<file path="config.mk">
export PLATFORM = asap7
export DESIGN_NAME = output_hold_driver_flat
export DESIGN_NICKNAME = d
export VERILOG_FILES = /design/src/rtl/output_hold_driver_pkg.sv /design/src/rtl/output_hold_driver_if.sv /design/src/rtl/output_hold_driver_hold_timer.sv /design/src/rtl/output_hold_driver.sv /design/src/flat_wrapper.sv
export SDC_FILE = /design/constraint.sdc
export NUM_CORES = 1
export LEC_CHECK = 0
export BUFFER_PORTS_ARGS = -buffer_cell BUFx2_ASAP7_75t_R
export CAP_MARGIN = 25
export CORE_MARGIN = 0.5
export CORE_UTILIZATION = 45
export CORNER = WC
export CTS_BUF_LIST = BUFx4_ASAP7_75t_R
export DETAILED_ROUTE_END_ITERATION = 7
export PLACE_DENSITY = 0.65
export SYNTH_ARGS = -nofsm -noshare
export SYNTH_HDL_FRONTEND = slang
export SYNTH_SLANG_ARGS = --single-unit
export TNS_END_PERCENT = 5
</file>
<file path="constraint.sdc">
# times in ps, capacitances in fF
create_clock -name clk -period 420 [get_ports clk]
set_clock_uncertainty 20 [all_clocks]
set_input_delay 21 -clock clk [delete_from_list [all_inputs] [get_ports clk]]
set_output_delay 21 -clock clk [all_outputs]
set_load 3 [all_outputs]
</file>
<file path="src/rtl/output_hold_driver_pkg.sv">
`default_nettype none
// +----------------------------------------------------------------------+
// | output_hold_driver_pkg: state encoding and width helper               |
// | Rev 1.0                                                               |
// +----------------------------------------------------------------------+
package output_hold_driver_pkg;

   localparam logic [0:0] c_ST_IDLE = 1'b0;
   localparam logic [0:0] c_ST_HOLD = 1'b1;

   // Bits needed to hold the value n-1, never less than one.
   function automatic int ohd_clog2(input int n);
      int w;
      w = 1;
      while ((1 << w) < n) w++;
      return w;
   endfunction

endpackage
`default_nettype wire

</file>
<file path="src/rtl/output_hold_driver_if.sv">
`default_nettype none
// +----------------------------------------------------------------------+
// | output_hold_driver_if: producer handshake and held output bundle      |
// | Rev 1.0                                                               |
// +----------------------------------------------------------------------+
interface output_hold_driver_if #(
   parameter int DATA_WIDTH = 1
);
   logic [DATA_WIDTH-1:0] din;
   logic                  din_valid;
   logic                  din_ready;
   logic [DATA_WIDTH-1:0] dout;
   logic                  busy;

   modport master (output din, output din_valid, input din_ready, input dout, input busy);
   modport slave  (input din, input din_valid, output din_ready, output dout, output busy);
endinterface
`default_nettype wire

</file>
<file path="src/rtl/output_hold_driver_hold_timer.sv">
`default_nettype none
// +----------------------------------------------------------------------+
// | hold_timer: hold-window counter with restart and terminal count       |
// | Rev 1.0                                                               |
// +----------------------------------------------------------------------+
module hold_timer #(
   parameter int PERIOD = 256,
   parameter int CNT_W  = 8
) (
   input  logic clk,
   input  logic resetn,
   input  logic i_run,
   input  logic i_start,
   output logic o_terminal
);
   localparam logic [CNT_W-1:0] c_TERM = CNT_W'(PERIOD - 1);
   localparam logic [CNT_W-1:0] c_ONE  = CNT_W'(1);

   logic [CNT_W-1:0] r_cnt;

   // Parked at zero outside a window so the first hold cycle starts from 0.
   always_ff @(posedge clk or negedge resetn) begin
      if (!resetn) begin
         r_cnt <= '0;
      end else if (!i_run || i_start || o_terminal) begin
         r_cnt <= '0;
      end else begin
         r_cnt <= r_cnt + c_ONE;
      end
   end

   assign o_terminal = i_run && (r_cnt == c_TERM);

endmodule
`default_nettype wire

</file>
<file path="src/rtl/output_hold_driver.sv">
`default_nettype none
// +----------------------------------------------------------------------+
// | output_hold_driver: output vector with minimum hold time per change   |
// | Rev 1.0                                                               |
// +----------------------------------------------------------------------+
module output_hold_driver
   import output_hold_driver_pkg::*;
#(
   parameter int DATA_WIDTH        = 1,
   parameter int HOLD_PERIOD       = 256,
   parameter int HOLD_PERIOD_CLOG2 = 8
) (
   input  logic                  clk,
   input  logic                  resetn,
   output_hold_driver_if.slave   bus
);

   if (HOLD_PERIOD < 1 || HOLD_PERIOD_CLOG2 < ohd_clog2(HOLD_PERIOD)) begin : g_param_check
      $error("output_hold_driver: HOLD_PERIOD must be >= 1 and HOLD_PERIOD-1 must fit in HOLD_PERIOD_CLOG2 bits");
   end

   logic [0:0]            r_state;
   logic [DATA_WIDTH-1:0] r_dout;
   logic [DATA_WIDTH-1:0] r_pend;
   logic                  r_pend_valid;

   logic                  w_ready;
   logic                  w_xfer;
   logic                  w_tc;
   logic                  w_has_next;
   logic [DATA_WIDTH-1:0] w_next;
   logic                  w_load;
   logic                  w_hold;

   assign w_hold  = (r_state == c_ST_HOLD);
   assign w_ready = resetn & (~w_hold | ~r_pend_valid);
   assign w_xfer  = bus.din_valid & w_ready;

   // Pending value wins at terminal count; otherwise a same-edge transfer bypasses.
   always_comb begin
      w_has_next = 1'b0;
      w_next     = r_pend;
      if (r_pend_valid) begin
         w_has_next = 1'b1;
      end else if (w_xfer) begin
         w_has_next = 1'b1;
         w_next     = bus.din;
      end
   end

   assign w_load = w_hold ? (w_tc && w_has_next && (w_next != r_dout))
                          : (w_xfer && (bus.din != r_dout));

   hold_timer #(
      .PERIOD (HOLD_PERIOD),
      .CNT_W  (HOLD_PERIOD_CLOG2)
   ) u_hold_timer (
      .clk        (clk),
      .resetn     (resetn),
      .i_run      (w_hold),
      .i_start    (w_load),
      .o_terminal (w_tc)
   );

   always_ff @(posedge clk or negedge resetn) begin
      if (!resetn) begin
         r_state      <= c_ST_IDLE;
         r_dout       <= '0;
         r_pend       <= '0;
         r_pend_valid <= 1'b0;
      end else begin
         case (r_state)
            c_ST_IDLE: begin
               if (w_load) begin
                  r_dout  <= bus.din;
                  r_state <= c_ST_HOLD;
               end
            end
            c_ST_HOLD: begin
               if (w_tc) begin
                  r_pend_valid <= 1'b0;
                  if (w_load) begin
                     r_dout <= w_next;
                  end else begin
                     r_state <= c_ST_IDLE;
                  end
               end else if (w_xfer) begin
                  r_pend       <= bus.din;
                  r_pend_valid <= 1'b1;
               end
            end
            default: r_state <= c_ST_IDLE;
         endcase
      end
   end

   assign bus.din_ready = w_ready;
   assign bus.dout      = r_dout;
   assign bus.busy      = w_hold;

endmodule
`default_nettype wire

</file>
<file path="src/flat_wrapper.sv">
// flat-port wrapper written by rule: the top's interface ports become plain ports
module output_hold_driver_flat import output_hold_driver_pkg::*;
#(
   parameter int DATA_WIDTH        = 1,
   parameter int HOLD_PERIOD       = 256,
   parameter int HOLD_PERIOD_CLOG2 = 8
)
  (clk, resetn, bus_din, bus_din_valid, bus_din_ready, bus_dout, bus_busy);
  output_hold_driver_if #(.DATA_WIDTH(DATA_WIDTH)) bus_i ();
  input  logic clk;
  input  logic resetn;
  input wire logic [$bits(bus_i.din)-1:0] bus_din;
  input wire logic [$bits(bus_i.din_valid)-1:0] bus_din_valid;
  output wire logic [$bits(bus_i.din_ready)-1:0] bus_din_ready;
  output wire logic [$bits(bus_i.dout)-1:0] bus_dout;
  output wire logic [$bits(bus_i.busy)-1:0] bus_busy;
  assign bus_i.din = bus_din;
  assign bus_i.din_valid = bus_din_valid;
  assign bus_din_ready = bus_i.din_ready;
  assign bus_dout = bus_i.dout;
  assign bus_busy = bus_i.busy;
  output_hold_driver #(.DATA_WIDTH(DATA_WIDTH), .HOLD_PERIOD(HOLD_PERIOD), .HOLD_PERIOD_CLOG2(HOLD_PERIOD_CLOG2)) u_core (.clk(clk), .resetn(resetn), .bus(bus_i));
endmodule
</file>
# [Word level (Yosys, flattened, before mapping)]
# Index checks and enable logic that the tools add are counted.
[totals] latch_bits=0 n_memories=0 output_inout_bits=3 romBits=0 mem_bits_rw=0 regBits=12
[op_classes] multipliers=0 order_cmp=0 eq_ne=6 shifts=0 mux=15 bitwise_logic=6 n_div=0 n_addsub=1 reduce_logical=11
[op_table] cell="$mux 1" n=12
[op_table] cell="$add 8x1->8 const B" n=1
[op_table] cell="$eq 8x8->1 const B" n=1
[op_table] cell="$mux 8" n=1
[op_table] cell="$ne 2x2->1 const B" n=3
[op_table] cell="$logic_and 1x1->1" n=4
[op_table] cell="$pmux 1 s2" n=2
[op_table] cell="$reduce_and 2->1" n=2
[op_table] cell="$not 1->1" n=3
[op_table] cell="$reduce_and 3->1" n=1
[op_table] cell="$and 1x1->1" n=2
[op_table] cell="$logic_or 1x1->1" n=2
[op_table] cell="$ne 1x1->1" n=2
[op_table] cell="$reduce_bool 2->1" n=1
[op_table] cell="$logic_not 1->1" n=1
[op_table] cell="$or 1x1->1" n=1

# [Logic depth before layout (Yosys ltp)]
# Gate-level depths: netlist of run 1.
[depth] ltp_word=12 mapped_depth=5

# [By module]
# A second synthesis of run 1 with hierarchy kept.
[unflattened] cells_unflattened=69 area_unflattened_um2=9.944
[by_module_without_submodules] mod="hold_timer" area_each_um2=5.570 seq_area_each_um2=3.033 cells_per_inst=34 n_inst=1
[by_module_without_submodules] mod="output_hold_driver" area_each_um2=4.374 seq_area_each_um2=1.516 cells_per_inst=35 n_inst=1

# [Worst setup path before layout of run 1]
# No wires, ideal clock.
[synth_path] path_type="register to register" start="register u_core.u_hold_timer.r_cnt[0]" end="register u_core.u_hold_timer.r_cnt[6]" slack_ps=19.8 path_stages_with_launch=6 setup_ps=34.1 t_arrival_ps=346.1 path_cell_list="DFFASRHQNx1 -> OR4x1 -> BUFx6f -> OR3x1 -> XOR2x2 -> AND2x2"
[synth_between] elab_chain_cells=8 elab_cells_between_ends=9
[synth_rtl] item="from (decl)" line_no="output_hold_driver_hold_timer.sv:19" text="logic [CNT_W-1:0] r_cnt;"
[synth_rtl] item="from (signal assigned)" line_no="output_hold_driver_hold_timer.sv:28" text="r_cnt <= r_cnt + c_ONE;"
[synth_rtl] item="$eq 8x8->1" line_no="output_hold_driver_hold_timer.sv:32" text="assign o_terminal = i_run && (r_cnt == c_TERM);"
[synth_rtl] item="$logic_and 1x1->1" line_no="output_hold_driver_hold_timer.sv:32"
[synth_rtl] item="$logic_and 1x1->1 (2 in series)" line_no="output_hold_driver.sv:51" text="assign w_load = w_hold ? (w_tc && w_has_next && (w_next != r_dout))"
[synth_rtl] item="$mux 1" line_no="output_hold_driver.sv:51"
[synth_rtl] item="$logic_or 1x1->1 (2 in series)" line_no="output_hold_driver_hold_timer.sv:25" text="end else if (!i_run || i_start || o_terminal) begin"
[synth_rtl] item="$mux 8 *" line_no="output_hold_driver_hold_timer.sv:25"
# Mark *: on every way between the ends. The rest lies on a longest branch, timed or not.
# A chain may end at the register's enable or synchronous reset.

# [Worst setup path after layout of run 1]
[layout_path] start="register u_core.u_hold_timer.r_cnt[6]" end="register u_core.r_dout (netlist: u_core.bus.dout)"
[layout_between] elab_chain_cells=7 elab_cells_between_ends=9
[layout_rtl] item="$eq 8x8->1 *" line_no="output_hold_driver_hold_timer.sv:32"
[layout_rtl] item="$logic_and 1x1->1 *" line_no="output_hold_driver_hold_timer.sv:32"
[layout_rtl] item="$logic_and 1x1->1 (2 in series)" line_no="output_hold_driver.sv:51"
[layout_rtl] item="$mux 1" line_no="output_hold_driver.sv:51"
[layout_rtl] item="$ne 2x2->1 (no source line)"
[layout_rtl] item="$reduce_and 3->1 (no source line) *"
[layout_rtl] item="to (signal assigned)" line_no="output_hold_driver.sv:75" text="r_dout <= bus.din;"
[layout_rtl] item="to (signal assigned)" line_no="output_hold_driver.sv:83" text="r_dout <= w_next;"
[layout_rtl] item="to (decl)" line_no="output_hold_driver.sv:23" text="logic [DATA_WIDTH-1:0] r_dout;"
# Marks and branches as above.

==> results of run 1 <==
-- routing by layer --
| metal | vias up | GRT usage, % | wire length [um] |
|---|---|---|---|
| M2 | 407 | 15.9 | 68 |
| M5 | 0 | 3.52 | 5 |
| M7 | - | 0 | 0 |
| M6 | 0 | 0 | 0 |
| M3 | 34 | 14.5 | 89 |
| M4 | 8 | 2.28 | 12 |
| M1 | 285 | - | - |
-- synthesized netlist by cell type (all sizes together) --
cell type	number
XOR2	3
OR3	5
OR2	2
AO21	4
AND3	6
INV	5
TIEHI	1
DFFASRHQN	12
NAND2	3
BUF	2
AND2	9
AND4	1
OAI21	3
OA211	4
OA21	5
NOR2	2
OR4	3
-- repair_timing --
item                       CTS  global route
resized for setup            0             0
hold endpoints to repair    13             0
setup endpoints to repair    0             0
hold buffers                 4             0
-- worst min path at each step --
stage | from | end | slack (ps) | cells after the start
after floorplan | resetn | u_core.bus.busy$_DFF_PN0_ | -27 | 0
after global placement | resetn | u_core.r_pend_valid$_DFFE_PN0P_ | 20 | 1
after detailed placement | resetn | u_core.r_pend_valid$_DFFE_PN0P_ | 19 | 1
after CTS | bus_din | u_core.r_pend$_DFFE_PN0P_ | 2 | 3
after global routing | bus_din | u_core.r_pend$_DFFE_PN0P_ | 0.5 | 3
final | bus_din | u_core.r_pend$_DFFE_PN0P_ | 2 | 3
-- registers in the layout, indices dropped and copies added (netlist names) --
signal / cells
u_core.u_hold_timer.r_cnt: 8
u_core.bus.busy: 1
u_core.bus.dout: 1
u_core.r_pend: 1
u_core.r_pend_valid: 1
-- stage by stage --
stage	hold slack, ps	util [%]	total power (uW)
floorplan	-27.2	-	84.4
CTS	1.66	59.5	115
global route	0.481	59.5	119
finish	2.16	59.5	115
global placement	19.8	56.7	96.1
detailed placement	19.4	56.7	96.6
-- cell type report --
class	instances	area (um2)
tap	34	0.991
tie	12	0.525
sequential	12	4.55
timing repair buffer	16	1.17
fill	129	8.63
inverter	5	0.219
multi-input combinational	50	4.93
clock buffer	3	0.306
-- power by group --
| part | internal [uW] | switching (uW) |
|---|---|---|
| Clock | 10.0 | 8.42 |
| Sequential | 35.2 | 6.28 |
| Combinational | 31.1 | 23.8 |
-- cell families (layout without fill, tap and decap cells) --
| kind of cell | count (synthesis) | in the layout | share of synthesized area [%] |
|---|---|---|---|
| xor+xnor | 3 | 3 | 4.83 |
| buf+inv | 7 | 24 | 4.39 |
| compound gates | 16 | 16 | 16.8 |
| flops | 12 | 12 | 45.7 |
| other cells | 1 | 12 | 0.439 |
| simple gates | 31 | 31 | 27.8 |
-- worst reg2reg max path: stages, from the launching register on --
cell         delay (ps)
DFFASRHQNx1         110
OR4x1                81
OR3x1                59
OA211x2              52
OR4x1                59
-- cell usage in the layout (no fill, tap or decap), drive strengths merged --
master	Yosys	final
OA211	4	4
OR3	5	5
NOR2	2	2
TIEHI	1	12
AND4	1	1
AO21	4	4
OR4	3	3
OR2	2	2
OAI21	3	3
BUF	2	19
XOR2	3	3
INV	5	5
NAND2	3	3
OA21	5	5
AND3	6	6
DFFASRHQN	12	12
AND2	9	9
==> qor.csv, run 1 <==
stage,metric,value,unit
clocking,Clock Path Buffers,2,
critical_path,"Slowest-stage cell, CP",DFFASRHQNx1,
critical_path,Reg2Reg Setup Slack,32,ps
run_status,status,"finished, final reports clean",
floorplanning,starting density of the core,46.7,%
power,static leakage,0.124,uW
clocking,clock-pin slew on the worst setup and hold paths,24,ps
critical_path,crit path DAT,430,ps
synth,post-synthesis sequential element count,12,
placed_design,Place WS,38.9,ps
synth,"Seq/Total Area, Yosys",45.7,%
cells_and_area,Final #Nets,104,
route,post-DR vias/cell,5.56,
critical_path,r2r endpoint,u_core.bus.dout$_DFFE_PN0P_,
route,router iterations before antenna repair,2,
floorplanning,core area,21.3,um2
critical_path,Worst Path Required,462,ps
timing,Final Hold Fails,0,
clocking,H-Tree Depth,1,
synth,Synth top area share,45.7,%
route,DRC,0,
critical_path,"slowest stage delay, CP",110,ps
timing,Tcrit/Tclk final,92.3,%
timing,Fin Setup TNS,0,ps
route,Total Wirelength,176,um
power,Pwr Density,9070,mW/mm2
floorplanning,Die Ht,5.70,um
flow_run,MaxCap Viol Count,0,
timing,"Worst Setup Slack, final",32.4,ps
synth,synth top area cells,"DFFASRHQNx1 (46%), AND2x2 (7.9%), AND3x1 (5.3%)",
timing,Slew Limit Fails,0,
synth,Ys Warns,1,
synth,Synth cell types,18,
critical_path,worst-path fanout max,4,
timing,Peak Freq,2580,MHz
critical_path,FF-to-FF Start,u_core.u_hold_timer.r_cnt[6]$_DFF_PN0_,
critical_path,crit path to,u_core.bus.dout$_DFFE_PN0P_,
placed_design,Port Buf Inserts,6,
global_route,Total GRT Usage,7.33,%
global_route,vias in the first global route,714,
cells_and_area,Final Instance Count excl. Fillers,132,
synth,Yosys top cell by area,DFFASRHQNx1,
timing,Worst Tran Pin Value,81.0,ps
synth,Mean Syn Cell Area,0.142,um2
global_route,global-route wire length before repair,298,um
clocking,Clock Latency Late Sink,69,ps
route,vias,734,
floorplanning,I/O pin count,7,
cells_and_area,final design area excluding fillers,12.7,um2
critical_path,"Cell Chain, Critical Path",OR4x1 > OR3x1 > OA211x2 > OR4x1,
critical_path,critical path class,register to register,
global_route,aggregate global routing overflow,0,
critical_path,cell mode on critical path,OR4x1,
clocking,Clock Tree Root,BUFx4,
critical_path,Worst path top cell family by delay,simple AND/OR/NAND/NOR gates,
clocking,clk sinks,12,
critical_path,Levels on crit path,4,
floorplanning,std cell rows,17,
critical_path,Startpoint Class,register,
timing,"Setup violations, final",0,
placed_design,routability cong.,0.518,
worst_hold_path,worst hold-check path type,input pin to register,
route,1st-iter DRT viols,8,
synth,Syn Std Cell Area,9.96,um2
global_route,pin count of the biggest net entering global routing,13,
placed_design,Area after DPL,12.1,um2
cells_and_area,ANT cells,0,
placed_design,placed cell count,125,
timing,RSZ-0062 raised after global routing,no,
floorplanning,Die Wd,5.70,um
critical_path,Setup crit start,u_core.u_hold_timer.r_cnt[6]$_DFF_PN0_,
clocking,CTS buffer count,3,
power,worst vdd ir,3.23,mV
clocking,CTS tree,done,
timing,max_slew headroom,74.7,%
critical_path,WP buf/inv,0,
cells_and_area,Layout area overhead,27.4,%
synth,Post-Syn Instances,70,
placed_design,Final HPWL DP,129,um
route,WL/cell,1.33,um
clocking,post-CTS setup buffer count,0,
critical_path,CP Capture Type,register,
floorplanning,Die Area,32.5,um2
route,Final ANT Viol Nets,0,
timing,min cycle time layout,388,ps
cells_and_area,share of layout cells above drive strength 1,42.9,%
critical_path,reg2reg path depth,4,
Note: power is estimated with default switching activity, not from simulation.
==> run 2: changes to the inputs <==
--- a/config.mk
+++ b/config.mk
@@ -16,4 +16,6 @@
 export SYNTH_ARGS = -nofsm -noshare
 export SYNTH_HDL_FRONTEND = slang
+export SYNTH_HIERARCHICAL = 1
+export SYNTH_MINIMUM_KEEP_SIZE = 0
 export SYNTH_SLANG_ARGS = --single-unit
 export TNS_END_PERCENT = 5
--- a/constraint.sdc
+++ b/constraint.sdc
@@ -4,3 +4,3 @@
 set_input_delay 21 -clock clk [delete_from_list [all_inputs] [get_ports clk]]
 set_output_delay 21 -clock clk [all_outputs]
-set_load 3 [all_outputs]
+set_load 1 [all_outputs]
==> run 2 against run 1 <==
Against the previous run:
- the flow now finishes with violations (setup timing)
- clock power shrank 5%
- via count is 6.4% higher
- hold slack worse by 1.5 ps
- sequential share of layout area shrank 3.5 points
- largest power group unchanged
==> qor.csv, run 2 <==
stage,metric,value,unit,change
synth,"count leader, synth",DFFASRHQNx1,,
cells_and_area,final design area excluding fillers,14.1,um2,+11%
synth,Mean Syn Cell Area,0.144,um2,+1.3%
global_route,pin count of the biggest net entering global routing,13,,unchanged
clocking,clock-pin slew on the worst setup and hold paths,23,ps,-2 ps
cells_and_area,ANT cells,0,,unchanged
clocking,CTS tree,done,,
cells_and_area,Final Instance Count excl. Fillers,148,,+12%
cells_and_area,share of layout cells above drive strength 1,47.4,%,+4.5 points
placed_design,Final HPWL DP,127,um,-2.0%
route,router iterations before antenna repair,4,,+2
run_status,status,"finished, violations left",,
route,WL/cell,1.12,um,-16%
critical_path,r2r endpoint,u_core/u_hold_timer/r_cnt[6]$_DFF_PN0_,,
power,clock share of power,17.6,%,+1.5 points
critical_path,worst-path fanout max,6,,+2
floorplanning,Die Wd,5.70,um,about the same
critical_path,crit path DAT,537,ps,+107 ps
clocking,Clock Latency Late Sink,67,ps,about the same
route,WL M2,69,um,+1.5%
synth,synth top area cells,"DFFASRHQNx1 (46%), AND3x1 (6.2%), OA21x2 (4.1%)",,
timing,Peak Freq,2020,MHz,-22%
floorplanning,Die Area,32.5,um2,-0.14%
route,post-DR vias/cell,5.28,,-5.1%
synth,ys async rst share,100,%,unchanged
critical_path,Setup crit start,u_core/u_hold_timer/r_cnt[1]$_DFF_PN0_,,
route,Final ANT Viol Nets,0,,unchanged
clocking,clk sinks,12,,unchanged
floorplanning,I/O pin count,7,,unchanged
timing,Final Hold Fails,0,,unchanged
cells_and_area,"commonest non-fill, non-tap cell in the layout",BUFx2,,
worst_hold_path,worst hold-check path type,input pin to async pin,,
clocking,Clock Path Buffers,2,,unchanged
synth,Yosys top cell by area,DFFASRHQNx1,,
placed_design,Port Buf Inserts,6,,unchanged
floorplanning,Die Ht,5.70,um,about the same
synth,Synth top area share,45.7,%,+0.067 points
synth,Syn Std Cell Area,9.94,um2,-0.14%
floorplanning,std cell rows,17,,unchanged
global_route,Total GRT Usage,7.06,%,-0.27 points
cells_and_area,Largest Register,u_core/u_hold_timer/r_cnt,,
run_status,violated checks,setup timing,,
power,combinational power share,48.4,%,+0.6 points
synth,Ys Warns,34,,+33
placed_design,Area after DPL,13.0,um2,+7.4%
timing,RSZ-0062 raised after global routing,yes,,
route,1st-iter DRT viols,11,,+3
floorplanning,starting density of the core,46.7,%,-0.066 points
power,worst vdd ir,2.45,mV,-24%
synth,Post-Syn Instances,69,,-1.4%
timing,"Worst Setup Slack, final",-75.0,ps,-107 ps
power,static leakage,0.155,uW,+25%
route,vias,781,,+6.4%
power,switch share,32.1,%,-1.4 points
global_route,global-route wire length before repair,302,um,+1.3%
floorplanning,core area,21.3,um2,unchanged
placed_design,placed cell count,135,,+8.0%
power,Reg power frac,34.0,%,-2.1 points
synth,Main synth FF type,DFFASRHQNx1,,
clocking,Clock Tree Root,BUFx4,,
critical_path,CP Capture Type,register,,
synth,Post-synth top cells,"DFFASRHQNx1 (12), INVx1 (8), AND3x1 (7), AO21x1 (4), OA21x2 (4)",,
timing,Worst Tran Pin Value,78.9,ps,-2.11 ps
synth,"Seq/Total Area, Yosys",45.7,%,+0.067 points
clocking,CTS buffer count,3,,unchanged
cells_and_area,Final #Nets,120,,+15%
power,Pwr Density,7150,mW/mm2,-21%
timing,Slew Limit Fails,0,,unchanged
route,Total Wirelength,166,um,-5.7%
critical_path,Reg2Reg Setup Slack,-75,ps,-107 ps
synth,Synth cell types,25,,+7
synth,post-synthesis sequential element count,12,,unchanged
power,total power,100,uW,-13%
critical_path,Startpoint Class,register,,
timing,"Setup violations, final",11,,+11
timing,Tcrit/Tclk final,118,%,+26 points
global_route,vias in the first global route,764,,+7.0%
cells_and_area,max reg flops,8,,unchanged
clocking,H-Tree Depth,1,,unchanged
power,Psw,32.2,uW,-16%
global_route,aggregate global routing overflow,0,,unchanged
critical_path,reg2reg path depth,9,,+5
power,Pint,68.1,uW,-11%
route,DR WL M3,80,um,-10%
critical_path,FF-to-FF Start,u_core/u_hold_timer/r_cnt[1]$_DFF_PN0_,,
critical_path,critical path class,register to register,,
cells_and_area,most frequent cells in the layout,"BUFx2 (31), DFFASRHQNx1 (12), TIEHIx1 (12)",,
cells_and_area,Layout area overhead,41.3,%,
timing,min cycle time layout,495,ps,+107 ps
timing,max_slew headroom,75.4,%,+0.66 points
cells_and_area,Finished Core Util,65.9,%,+6.4 points
critical_path,Worst Path Required,462,ps,about the same
route,WL M4,13,um,+8.3%
cells_and_area,Fillers,119,,-7.8%
route,DRC,0,,unchanged
placed_design,routability cong.,0.492,,-5.1%
flow_run,MaxCap Viol Count,0,,unchanged
run 2: cell count changes after synthesis, moves of 2 or more:
cell / previous run / this run
AND2x2: 9 / 3
AO221x1: 0 / 2
INVx1: 5 / 8
OA211x2: 4 / 2
OR2x2: 2 / 0
OR3x1: 5 / 3
OR4x1: 3 / 0
run 2: repair_timing:
item / 4_1_cts / 5_1_grt
pin swaps: 8 / 0
hold endpoints to repair: 14 / 0
hold buffers: 3 / 0
resized for setup: 2 / 1
setup buffers: 6 / 1
endpoints found under the setup margin: 11 / 11
run 2: metal layers:
metal | up-vias | share of wire [%] | GRT usage (%)
M5 | 0 | 1.2 | 1.96
M3 | 45 | 48 | 13.2
M1 | 317 | - | -
M7 | - | 0 | 0
M2 | 412 | 42 | 17.6
M4 | 7 | 7.8 | 2.15
M6 | 0 | 0 | 0
run 2: cells by family after synthesis:
group,synth area share [%]
DFF,45.7
AOI/OAI and AO/OA,20.1
buffers and inverters,5.87
other,0.880
and+or+nand+nor,24.2
xor gates and xnor gates,3.23
run 2: worst max-delay path: stages (launching register included):
cell         delay (ps)
DFFASRHQNx1          94
OR4x2                76
OR3x1                53
NOR2x1               22
OA211x2              46
AO221x1              48
AND2x2               33
INVx2                12
AND2x4               31
OA211x2              53
run 2: per-stage QoR:
step / setup WS, ps / TNS [ps] / hold slack, ps
2_1_floorplan: -150 / -824 / -27.2
3_3_place_gp: -80.5 / -452 / 45.3
3_5_place_dp: -83.6 / -478 / 45.1
4_1_cts: -71.1 / -466 / 2.70
5_1_grt: -86.2 / -632 / 3.96
6_report: -75.0 / -507 / 0.648
run 2: power by group through the flow:
stage | clock (uW) | sequential (uW) | combinational [uW]
after global placement | 0 | 34.7 | 41.5
after detailed placement | 0 | 34.7 | 41.9
after floorplan | 0 | 37.1 | 27.9
after global routing | 18.6 | 34.6 | 51.0
final | 17.6 | 34.2 | 48.6
after CTS | 17.9 | 34.1 | 47.1
run 2: how the worst max path moves through the flow:
| stage | end | depth (start not counted) |
|---|---|---|
| 2_1_floorplan | u_core/u_hold_timer/r_cnt[6]$_DFF_PN0_ | 10 |
| 3_3_place_gp | u_core/u_hold_timer/r_cnt[6]$_DFF_PN0_ | 9 |
| 3_5_place_dp | u_core/u_hold_timer/r_cnt[6]$_DFF_PN0_ | 9 |
| 4_1_cts | u_core/u_hold_timer/r_cnt[6]$_DFF_PN0_ | 9 |
| 5_1_grt | u_core/u_hold_timer/r_cnt[6]$_DFF_PN0_ | 9 |
| 6_report | u_core/u_hold_timer/r_cnt[6]$_DFF_PN0_ | 9 |
run 2: layout make-up:
cell class | count | area (um2) | share of cell area [%]
sequential | 12 | 4.55 | 32.4
tap | 34 | 0.991 | 7.05
inverter | 9 | 0.452 | 3.22
timing repair buffer | 33 | 2.43 | 17.3
multi-input combinational | 45 | 4.80 | 34.1
tie | 12 | 0.525 | 3.73
clock buffer | 3 | 0.306 | 2.18
